## src/rtl/rr_arbiter8.sv

```systemverilog
// Eight-requester round-robin arbiter with registered one-hot grant and an
// optional hold limit that forces rotation away from a long-running winner.
module rr_arbiter8 #(
  parameter int unsigned MAX_HOLD = 16,
  parameter int unsigned CNT_W    = 5
) (
  input  logic       clk,
  input  logic       rst_n,
  input  logic [7:0] req,
  output logic [7:0] gnt,
  output logic [2:0] gnt_idx,
  output logic       gnt_valid,
  output logic       timeout
);

  typedef enum logic {
    IDLE,
    GRANT
  } state_t;

  localparam logic [CNT_W-1:0] HOLD_LAST = (MAX_HOLD == 0) ? '0 : CNT_W'(MAX_HOLD - 1);

  state_t           state_q, state_d;
  logic [7:0]       gnt_q, gnt_d;
  logic [2:0]       gnt_idx_q, gnt_idx_d;
  logic [2:0]       ptr_q, ptr_d;
  logic [CNT_W-1:0] hold_cnt_q, hold_cnt_d;
  logic             timeout_q, timeout_d;

  logic [2:0]       rel_ptr;
  logic [3:0]       win_ptr;
  logic [3:0]       win_rel;

  // Returns {found, index}: first set request bit scanning upward from p, wrapping at 7.
  function automatic logic [3:0] search(input logic [7:0] r, input logic [2:0] p);
    logic       found;
    logic [2:0] idx;
    logic [2:0] w;
    found = 1'b0;
    w     = p;
    for (int unsigned i = 0; i < 8; i++) begin
      idx = p + 3'(i);
      if (!found && r[idx]) begin
        found = 1'b1;
        w     = idx;
      end
    end
    return {found, w};
  endfunction

  always_comb begin
    state_d    = state_q;
    gnt_d      = gnt_q;
    gnt_idx_d  = gnt_idx_q;
    ptr_d      = ptr_q;
    hold_cnt_d = hold_cnt_q;
    timeout_d  = 1'b0;

    rel_ptr = gnt_idx_q + 3'd1;
    win_ptr = search(req, ptr_q);
    win_rel = search(req, rel_ptr);

    case (state_q)
      IDLE: begin
        gnt_d = '0;
        if (win_ptr[3]) begin
          state_d             = GRANT;
          gnt_d[win_ptr[2:0]] = 1'b1;
          gnt_idx_d           = win_ptr[2:0];
          hold_cnt_d          = '0;
        end
      end
      GRANT: begin
        hold_cnt_d = hold_cnt_q + CNT_W'(1);
        // Release is checked first so a release on the limit edge never pulses timeout.
        if (!req[gnt_idx_q]) begin
          ptr_d      = rel_ptr;
          hold_cnt_d = '0;
          gnt_d      = '0;
          if (win_rel[3]) begin
            gnt_d[win_rel[2:0]] = 1'b1;
            gnt_idx_d           = win_rel[2:0];
          end else begin
            state_d = IDLE;
          end
        end else if ((MAX_HOLD != 0) && (hold_cnt_q == HOLD_LAST)) begin
          timeout_d           = 1'b1;
          ptr_d               = rel_ptr;
          hold_cnt_d          = '0;
          gnt_d               = '0;
          gnt_d[win_rel[2:0]] = 1'b1;
          gnt_idx_d           = win_rel[2:0];
        end
      end
      default: begin
        state_d = IDLE;
        gnt_d   = '0;
      end
    endcase
  end

  always_ff @(posedge clk or negedge rst_n) begin
    if (!rst_n) begin
      state_q    <= IDLE;
      gnt_q      <= '0;
      gnt_idx_q  <= '0;
      ptr_q      <= '0;
      hold_cnt_q <= '0;
      timeout_q  <= 1'b0;
    end else begin
      state_q    <= state_d;
      gnt_q      <= gnt_d;
      gnt_idx_q  <= gnt_idx_d;
      ptr_q      <= ptr_d;
      hold_cnt_q <= hold_cnt_d;
      timeout_q  <= timeout_d;
    end
  end

  assign gnt       = gnt_q;
  assign gnt_idx   = gnt_idx_q;
  assign gnt_valid = |gnt_q;
  assign timeout   = timeout_q;

endmodule

```

## config.mk

```make
export PLATFORM = ihp-sg13g2
export DESIGN_NAME = rr_arbiter8
export DESIGN_NICKNAME = d
export VERILOG_FILES = /design/src/rtl/rr_arbiter8.sv
export SDC_FILE = /design/constraint.sdc
export NUM_CORES = 1
export LEC_CHECK = 0
export ABC_AREA = 0
export BUFFER_PORTS_ARGS = -buffer_cell sg13g2_buf_2
export CAP_MARGIN = 20
export CORE_ASPECT_RATIO = 1.4
export CORE_UTILIZATION = 55
export DETAILED_ROUTE_END_ITERATION = 8
export PLACE_DENSITY = 0.73
export SLEW_MARGIN = 15
export SYNTH_ARGS = -nofsm -noshare
export SYNTH_HDL_FRONTEND = slang
export SYNTH_SLANG_ARGS = --single-unit
```

## constraint.sdc

```tcl
create_clock -name clk -period 6.15 [get_ports clk]
set_clock_uncertainty 0.15 [all_clocks]
set_input_delay 1.5375 -clock clk [delete_from_list [all_inputs] [get_ports clk]]
set_output_delay 1.5375 -clock clk [all_outputs]
set_load 0.1 [all_outputs]
```

==> summary.txt, run 1 <==
Max Clock Freq: 0.282 GHz
nature of the critical path endpoint: register
Row Count: 30
Synth cell types: 34
Leakage: 0.273 uW
Initial Util: 57.5%
Yosys Warn Count: 1
Worst Hold Launch: hold_cnt_q[4]$_DFFE_PN0P_
drt total wl: 10.8 mm
dominant synthesized flop cell: dfrbpq_1
max-fanout violation count: 0
CP top delay family: simple AND/OR/NAND/NOR gates
Syn Area/Cell: 13.7 um2
Req. time, crit path: 6060 ps
total die area: 18300 um2
htree depth: 2
Final nets: 436
# diodes: 0
Critical Path Max Stage Delay: 300 ps
commonest non-fill, non-tap cell in the layout: buf_1
core area: 9530 um2
CTS Sinks: 21
Final Core Density: 58.0%
Clock Latency Late Sink: 190 ps
# Post-CTS Setup Buffers: 0
compound-gate portion of the synthesized area: 16.8%
hpwl dp: 8.69 mm
sequential share of the synthesized area: 18.8%
gr ovfl total: 0
final hold violations: 0
largest net degree at the start of global routing: 9
number of global-route vias before repair: 2930
first-pass GRT wire length: 17.7 mm
worst-path cell chain: buf_2 > buf_1 > buf_1 > mux2_1 > nor3_1 > nor4_1 > nor3_1 > a221oi_1 > xnor2_1 > and4_1 > a22oi_1 > o21ai_1
fin crit period: 3550 ps
largest family of logic cells by synthesized area: simple AND/OR/NAND/NOR gates
routability cong.: 0.487
IO Pins: 23
Cells after Synth: 401
CTS Buf Count: 5
ANT nets after route: 0
Root Buffer: buf_4
Slew Viols, Final: 0
peak supply drop: 1.90 mV
crit path max-delay cell type: nor4_1
CTS tree: built
drt wl/cell: 25.2 um
Post-CTS Hold Buffers: 0
fraction of synthesized area in multiplexers: 22.0%
crit-path max FO: 8
Port Buffers: 22
Rel. slew slack: 86.6%
Crit Path Category: in2reg
initial antenna violation count: 0
vias per cell: 7.25
Worst-Margin Slew: 337 ps
reg2reg start: gnt_idx[1]$_DFFE_PN0P_
DR vias: 3096
PD cells: 259 nW/um2
Layout Area Growth over Synthesis: 0.761%
crit path launch: req[5]
height of the die: 153 um
GR Util All Layers: 8.16%
number of detailed-route iterations in the first pass: 5
clk buf depth: 2
xor/xnor share of the synthesized area: 2.38%
Setup violations, final: 0
setup TNS: 0 ps
Tap Count: 0
simple-gate area share of the yosys netlist: 28.8%
Hold Path Class: reg2reg
Worst Path Buf+Inv: 3
#FFs+latches synth: 21
share of layout cells above drive strength 1: 7.49%
Startpoint Class: input port
status: finished clean
DRT iter0 DRCs: 237
crit path DAT: 3450 ps
crit share post-route: 57.7%
Max Cap Viol: 0
die width: 119 um
most frequent cells in the layout: 40 x buf_1, 37 x mux2_1, 30 x nor2_1, 30 x o21ai_1, 29 x nand2_1
CTS-repair resized insts: 0
Post-Syn Area: 5480 um2
Synthesized Nets: 411
RSZ-0062 raised after global routing: false
DRC violations left: 0
Clock Pin Slew Worst Setup and Hold Paths: 40 ps
worst paths after layout:
check | to | slack [ps] | depth (start not counted)
max | gnt[5]$_DFFE_PN0P_ | 2600 | 12
min | hold_cnt_q[4]$_DFFE_PN0P_ | 130 | 1
max reg2reg | gnt[1]$_DFFE_PN0P_ | 3590 | 11
min reg2reg | hold_cnt_q[4]$_DFFE_PN0P_ | 130 | 1
max in group asynchronous | hold_cnt_q[3]$_DFFE_PN0P_ | 4110 | 2
min in group asynchronous | gnt_idx[0]$_DFFE_PN0P_ | 1440 | 1
layout make-up:
type / count / area, um2
fillers: 543 / 4000
inverters: 15 / 81.6
flip-flops and latches: 21 / 1030
repair buffers: 62 / 490
multi-input cells: 321 / 3830
clock buffers: 5 / 72.6
clock inverters: 3 / 16.3
cells by family (layout without fill, tap and decap cells):
family          count (synthesis)  count (layout)
flops                          21              21
xor+xnor                        9               9
buf+inv                        59              85
compound gates                 89              89
mux                            52              52
simple gates                  171             171
synthesized netlist by cell type, types with 6 or more instances:
master / instances / area share (%)
nand4_1: 8 / 1.6
buf_1: 10 / 1.3
nor2b_1: 15 / 2.5
a21o_1: 8 / 1.9
a22oi_1: 16 / 3.2
dfrbpq_1: 21 / 19
a221oi_1: 10 / 2.6
nor4_1: 10 / 2.0
nor3_1: 13 / 2.2
and2_1: 20 / 3.3
buf_2: 20 / 3.3
o21ai_1: 30 / 5.0
buf_4: 10 / 2.6
nand2_1: 29 / 3.8
inv_1: 15 / 1.5
a21oi_1: 25 / 4.1
nand3_1: 9 / 1.5
xnor2_1: 6 / 1.6
mux2_1: 37 / 12
mux4_1: 13 / 9.0
nand2b_1: 11 / 1.8
or4_1: 8 / 2.1
nor2_1: 30 / 4.0
state kept, by name, summed over array words and instances (netlist names):
register,count
ptr_q,3
timeout,1
gnt,8
hold_cnt_q,5
gnt_idx,3
state_q,1
layer usage:
metal	global-route usage, %	routed length [um]
Metal5	0	0
Metal4	0.126	708
Metal3	11.9	4510
Metal2	21.7	5550
where the power goes:
group          switching, uW  internal (uW)
Clock                   30.3           31.4
Sequential              33.1            248
Combinational            625            461
metrics by stage:
| stage | cells | total power [uW] | instance area (um2) | worst slack, ps | hold WS (ps) |
|---|---|---|---|---|---|
| 2_1_floorplan | 401 | 1220 | 5480 | 2920 | 107 |
| 3_3_place_gp | 419 | 1350 | 5430 | 2460 | 117 |
| 3_5_place_dp | 419 | 1360 | 5430 | 2460 | 119 |
| 4_1_cts | 427 | 1420 | 5520 | 2650 | 132 |
| 5_1_grt | 427 | 1540 | 5520 | 2410 | 143 |
| 6_report | 427 | 1430 | 5520 | 2600 | 133 |
Power figures use the tool's default switching activity.
==> run 2, diff against run 1 <==
==> constraint.sdc (replaced) <==
create_clock -name clk -period 3.7 [get_ports clk]
set_clock_uncertainty 0.15 [all_clocks]
set_input_delay 0.925 -clock clk [delete_from_list [all_inputs] [get_ports clk]]
set_output_delay 0.925 -clock clk [all_outputs]
set_load 0.1 [all_outputs]
==> summary.txt, run 2 (same netlist as run 1, synthesis figures left out) <==
PnR worst setup slack: 767 ps
vias per cell: 7.12
CP top delay family: simple AND/OR/NAND/NOR gates
Clock Latency Late Sink: 190 ps
Leakage: 0.268 uW
largest net degree at the start of global routing: 9
CTS tree: built
clk buf depth: 2
Tap Count: 0
total die area: 18300 um2
Crit Path Category: in2reg
final hold violations: 0
CP Capture Point: gnt[3]$_DFFE_PN0P_
fill count: 564
peak supply drop: 4.03 mV
DRT iter0 DRCs: 314
Row Count: 30
status: finished clean
core area: 9530 um2
Slew Viols, Final: 0
worst-path cell chain: buf_2 > buf_1 > buf_1 > mux2_1 > a221oi_1 > a21o_1 > nand4_1 > nor2_2 > or4_1 > nand4_1 > nand2b_2 > o21ai_1
max FFs per register: 8
switching power: 1150 uW
cell internal pwr: 1240 uW
crit path DAT: 2840 ps
reg2reg start: gnt_idx[1]$_DFFE_PN0P_
CTS Buf Count: 5
fin crit period: 2930 ps
commonest non-fill, non-tap cell in the layout: buf_1
DRC violations left: 0
Layout Area Growth over Synthesis: 1.29%
Final nets: 440
Design Power: 2390 uW
most frequent cells in the layout: 44 x buf_1, 37 x mux2_1, 30 x nor2_1, 30 x o21ai_1, 29 x nand2_1
Max Clock Freq: 0.341 GHz
Comb power frac: 76.2%
Rel. slew slack: 86.6%
DR vias: 3070
htree depth: 2
hpwl dp: 9.01 mm
Root Buffer: buf_4
Post-CTS Hold Buffers: 0
share of layout cells above drive strength 1: 7.42%
crit share post-route: 79.3%
max-fanout violation count: 0
crit path max-delay cell type: nand4_1
Clk network pwr share: 4.3%
nature of the critical path endpoint: register
Sw Share: 48.2%
IO Pins: 23
Worst path depth: 12
drt total wl: 11.0 mm
Clock Pin Slew Worst Setup and Hold Paths: 40 ps
number of global-route vias before repair: 2904
gr ovfl total: 0
R2R setup slack: 1110 ps
cells on worst reg2reg path: 12
sequential share of power: 19.6%
Critical Path Max Stage Delay: 280 ps
initial antenna violation count: 0
drt wl/cell: 25.6 um
pre-CTS setup slack: 611 ps
number of detailed-route iterations in the first pass: 4
# Post-CTS Setup Buffers: 0
Req. time, crit path: 3600 ps
first-pass GRT wire length: 18.0 mm
GR Util All Layers: 8.26%
ANT nets after route: 0
routability cong.: 0.497
Port Buffers: 22
Max Cap Viol: 0
CTS Sinks: 21
Worst-Margin Slew: 335 ps
PD cells: 430 nW/um2
crit path launch: req[0]
Hold Path Class: reg2reg
Reg-to-Reg End: gnt[3]$_DFFE_PN0P_
Setup violations, final: 0
CTS-repair resized insts: 0
Worst Path Buf+Inv: 3
height of the die: 153 um
setup TNS: 0 ps
Initial Util: 57.5%
crit-path max FO: 8
# diodes: 0
die width: 119 um
Startpoint Class: input port
RSZ-0062 raised after global routing: false
==> run 2: cell type report <==
class	count	area (um2)	share of cell area, %
sequential	21	1030	18.5
clock inverter	3	16.3	0.294
timing repair buffer	66	519	9.35
clock buffer	5	72.6	1.31
inverter	15	81.6	1.47
multi-input combinational	321	3830	69.1
==> run 2: how the worst min path moves through the flow <==
stage	start	to	cells after the start
CTS	hold_cnt_q[4]$_DFFE_PN0P_	hold_cnt_q[4]$_DFFE_PN0P_	1
global placement	hold_cnt_q[4]$_DFFE_PN0P_	hold_cnt_q[4]$_DFFE_PN0P_	1
detailed placement	hold_cnt_q[4]$_DFFE_PN0P_	hold_cnt_q[4]$_DFFE_PN0P_	1
floorplan	hold_cnt_q[4]$_DFFE_PN0P_	hold_cnt_q[4]$_DFFE_PN0P_	1
global route	hold_cnt_q[4]$_DFFE_PN0P_	hold_cnt_q[4]$_DFFE_PN0P_	1
finish	hold_cnt_q[4]$_DFFE_PN0P_	hold_cnt_q[4]$_DFFE_PN0P_	1
==> run 2: metal layers <==
layer | GRT usage (%) | vias up | routed length, um
Metal5 | 0 | - | 0
Metal4 | 0.0756 | 0 | 661
Metal3 | 11.6 | 109 | 4610
Metal2 | 22.6 | 1424 | 5770
Metal1 | - | 1537 | -
==> run 2: power by group through the flow <==
stage,clock network [uW],registers (uW),logic (uW)
6_report,101,467,1820
5_1_grt,113,478,1970
4_1_cts,105,469,1790
3_5_place_dp,0,471,1790
3_3_place_gp,0,471,1770
2_1_floorplan,0,558,1460
==> run 2: metrics by stage <==
| step | hold WS (ps) | area [um2] | cells | util [%] |
|---|---|---|---|---|
| 2_1_floorplan | 107 | 5480 | 401 | - |
| 3_3_place_gp | 117 | 5460 | 423 | 57.4 |
| 3_5_place_dp | 119 | 5460 | 423 | 57.4 |
| 4_1_cts | 151 | 5550 | 431 | 58.3 |
| 5_1_grt | 157 | 5550 | 431 | 58.3 |
| 6_report | 147 | 5550 | 431 | 58.3 |
==> run 3, diff against run 2 <==
==> constraint.sdc (replaced) <==
create_clock -name clk -period 2.91 [get_ports clk]
set_clock_uncertainty 0.15 [all_clocks]
set_input_delay 0.7275 -clock clk [delete_from_list [all_inputs] [get_ports clk]]
set_output_delay 0.7275 -clock clk [all_outputs]
set_load 0.1 [all_outputs]
==> summary.txt, run 3 (same netlist as run 1, synthesis figures left out) <==
Crit Path Category: in2reg
vias per cell: 7.30
fill count: 560
Worst-Margin Slew: 337 ps
CTS-repair resized insts: 0
Metal2 wire length: 5.68 mm
max-fanout violation count: 0
clk buf depth: 2
RSZ-0062 raised after global routing: false
IO Pins: 23
drt total wl: 10.9 mm
number of global-route vias before repair: 3005
Metal3 WL: 4.50 mm
CTS Sinks: 21
crit share post-route: 87.8%
reg2reg start: gnt_idx[1]$_DFFE_PN0P_
R2R setup slack: 520 ps
share of layout cells above drive strength 1: 8.56%
Startpoint Class: input port
Final Core Density: 58.6%
largest net degree at the start of global routing: 9
drt wl/cell: 25.3 um
Slew Viols, Final: 0
Post-CTS Hold Buffers: 0
Setup violations, final: 0
nature of the critical path endpoint: register
Final nets: 441
status: finished clean
setup TNS: 0 ps
fin crit period: 2560 ps
Reg-to-Reg End: gnt[3]$_DFFE_PN0P_
most frequent cells in the layout: 40 x buf_1, 37 x mux2_1, 30 x nor2_1, 30 x o21ai_1, 29 x nand2_1
die width: 119 um
GR Util All Layers: 8.43%
ANT nets after route: 0
Req. time, crit path: 2820 ps
cells on worst reg2reg path: 10
DR vias: 3152
height of the die: 153 um
DRT iter0 DRCs: 306
routability cong.: 0.492
final hold violations: 0
# Post-CTS Setup Buffers: 0
Max Cap Viol: 0
total die area: 18300 um2
commonest non-fill, non-tap cell in the layout: buf_1
core area: 9530 um2
htree depth: 2
Rel. slew slack: 86.6%
Max Clock Freq: 0.391 GHz
routed wl Metal4: 759 um
CTS Buf Count: 5
gr ovfl total: 0
Root Buffer: buf_4
Clock Pin Slew Worst Setup and Hold Paths: 40 ps
PD cells: 545 nW/um2
peak supply drop: 3.56 mV
Row Count: 30
first-pass GRT wire length: 18.2 mm
Initial Util: 57.5%
Layout Area Growth over Synthesis: 1.79%
hpwl dp: 8.95 mm
crit-path max FO: 8
number of detailed-route iterations in the first pass: 5
CP Capture Point: gnt[5]$_DFFE_PN0P_
CTS tree: built
Leakage: 0.266 uW
# diodes: 0
crit path launch: req[5]
max FFs per register: 8
initial antenna violation count: 0
Tap Count: 0
Port Buffers: 22
crit path DAT: 2470 ps
DRC violations left: 0
Hold Path Class: reg2reg
Clock Latency Late Sink: 190 ps
[run 3: changes by cell type in the layout (fill, tap and decap cells not counted), sizes merged]
cell,previous run,this run
buf,71,72
[run 3: critical path: stages]
cell	delay [ps]
buf_2	100
buf_1	170
mux2_1	200
nor3_1	80
nor4_1	280
nor3_1	170
a221oi_1	250
xnor2_1	170
and4_1	200
a22oi_1	70
o21ai_1	50
[run 3: per-stage QoR]
stage	hold slack, ps	power (uW)	instances	setup WS, ps	instance area, um2
floorplan	107	2570	401	492	5480
global placement	116	2850	424	238	5490
detailed placement	118	2880	424	213	5490
CTS	131	3010	432	411	5580
global route	152	3270	432	213	5580
finish	131	3040	432	355	5580
[run 3: how the worst min path moves through the flow]
stage | slack, ps | start | depth (start not counted) | endpoint
3_3_place_gp | 120 | hold_cnt_q[4]$_DFFE_PN0P_ | 1 | hold_cnt_q[4]$_DFFE_PN0P_
4_1_cts | 130 | hold_cnt_q[4]$_DFFE_PN0P_ | 1 | hold_cnt_q[4]$_DFFE_PN0P_
2_1_floorplan | 110 | hold_cnt_q[4]$_DFFE_PN0P_ | 1 | hold_cnt_q[4]$_DFFE_PN0P_
3_5_place_dp | 120 | hold_cnt_q[4]$_DFFE_PN0P_ | 1 | hold_cnt_q[4]$_DFFE_PN0P_
5_1_grt | 150 | hold_cnt_q[4]$_DFFE_PN0P_ | 1 | hold_cnt_q[4]$_DFFE_PN0P_
6_report | 130 | hold_cnt_q[4]$_DFFE_PN0P_ | 1 | hold_cnt_q[4]$_DFFE_PN0P_
[run 3: power by group]
group	switching [uW]	internal [uW]
Combinational	1320	984
Sequential	78.5	525
Clock	63.6	66.3
[run 3: cell type report]
class / instances / area (um2) / share of cell area (%)
Sequential cell: 21 / 1030 / 18.4
Inverter: 15 / 81.6 / 1.46
Clock inverter: 3 / 16.3 / 0.293
Timing Repair Buffer: 67 / 546 / 9.79
Clock buffer: 5 / 72.6 / 1.30
Multi-Input combinational cell: 321 / 3830 / 68.7
[run 3: routing by layer]
layer | vias to the layer above | global-route usage [%] | part of all wire (%)
Metal1 | 1545 | - | -
Metal2 | 1461 | 22.1 | 52
Metal3 | 144 | 12.0 | 41
Metal4 | 2 | 0.731 | 6.9
Metal5 | - | 0 | 0.073
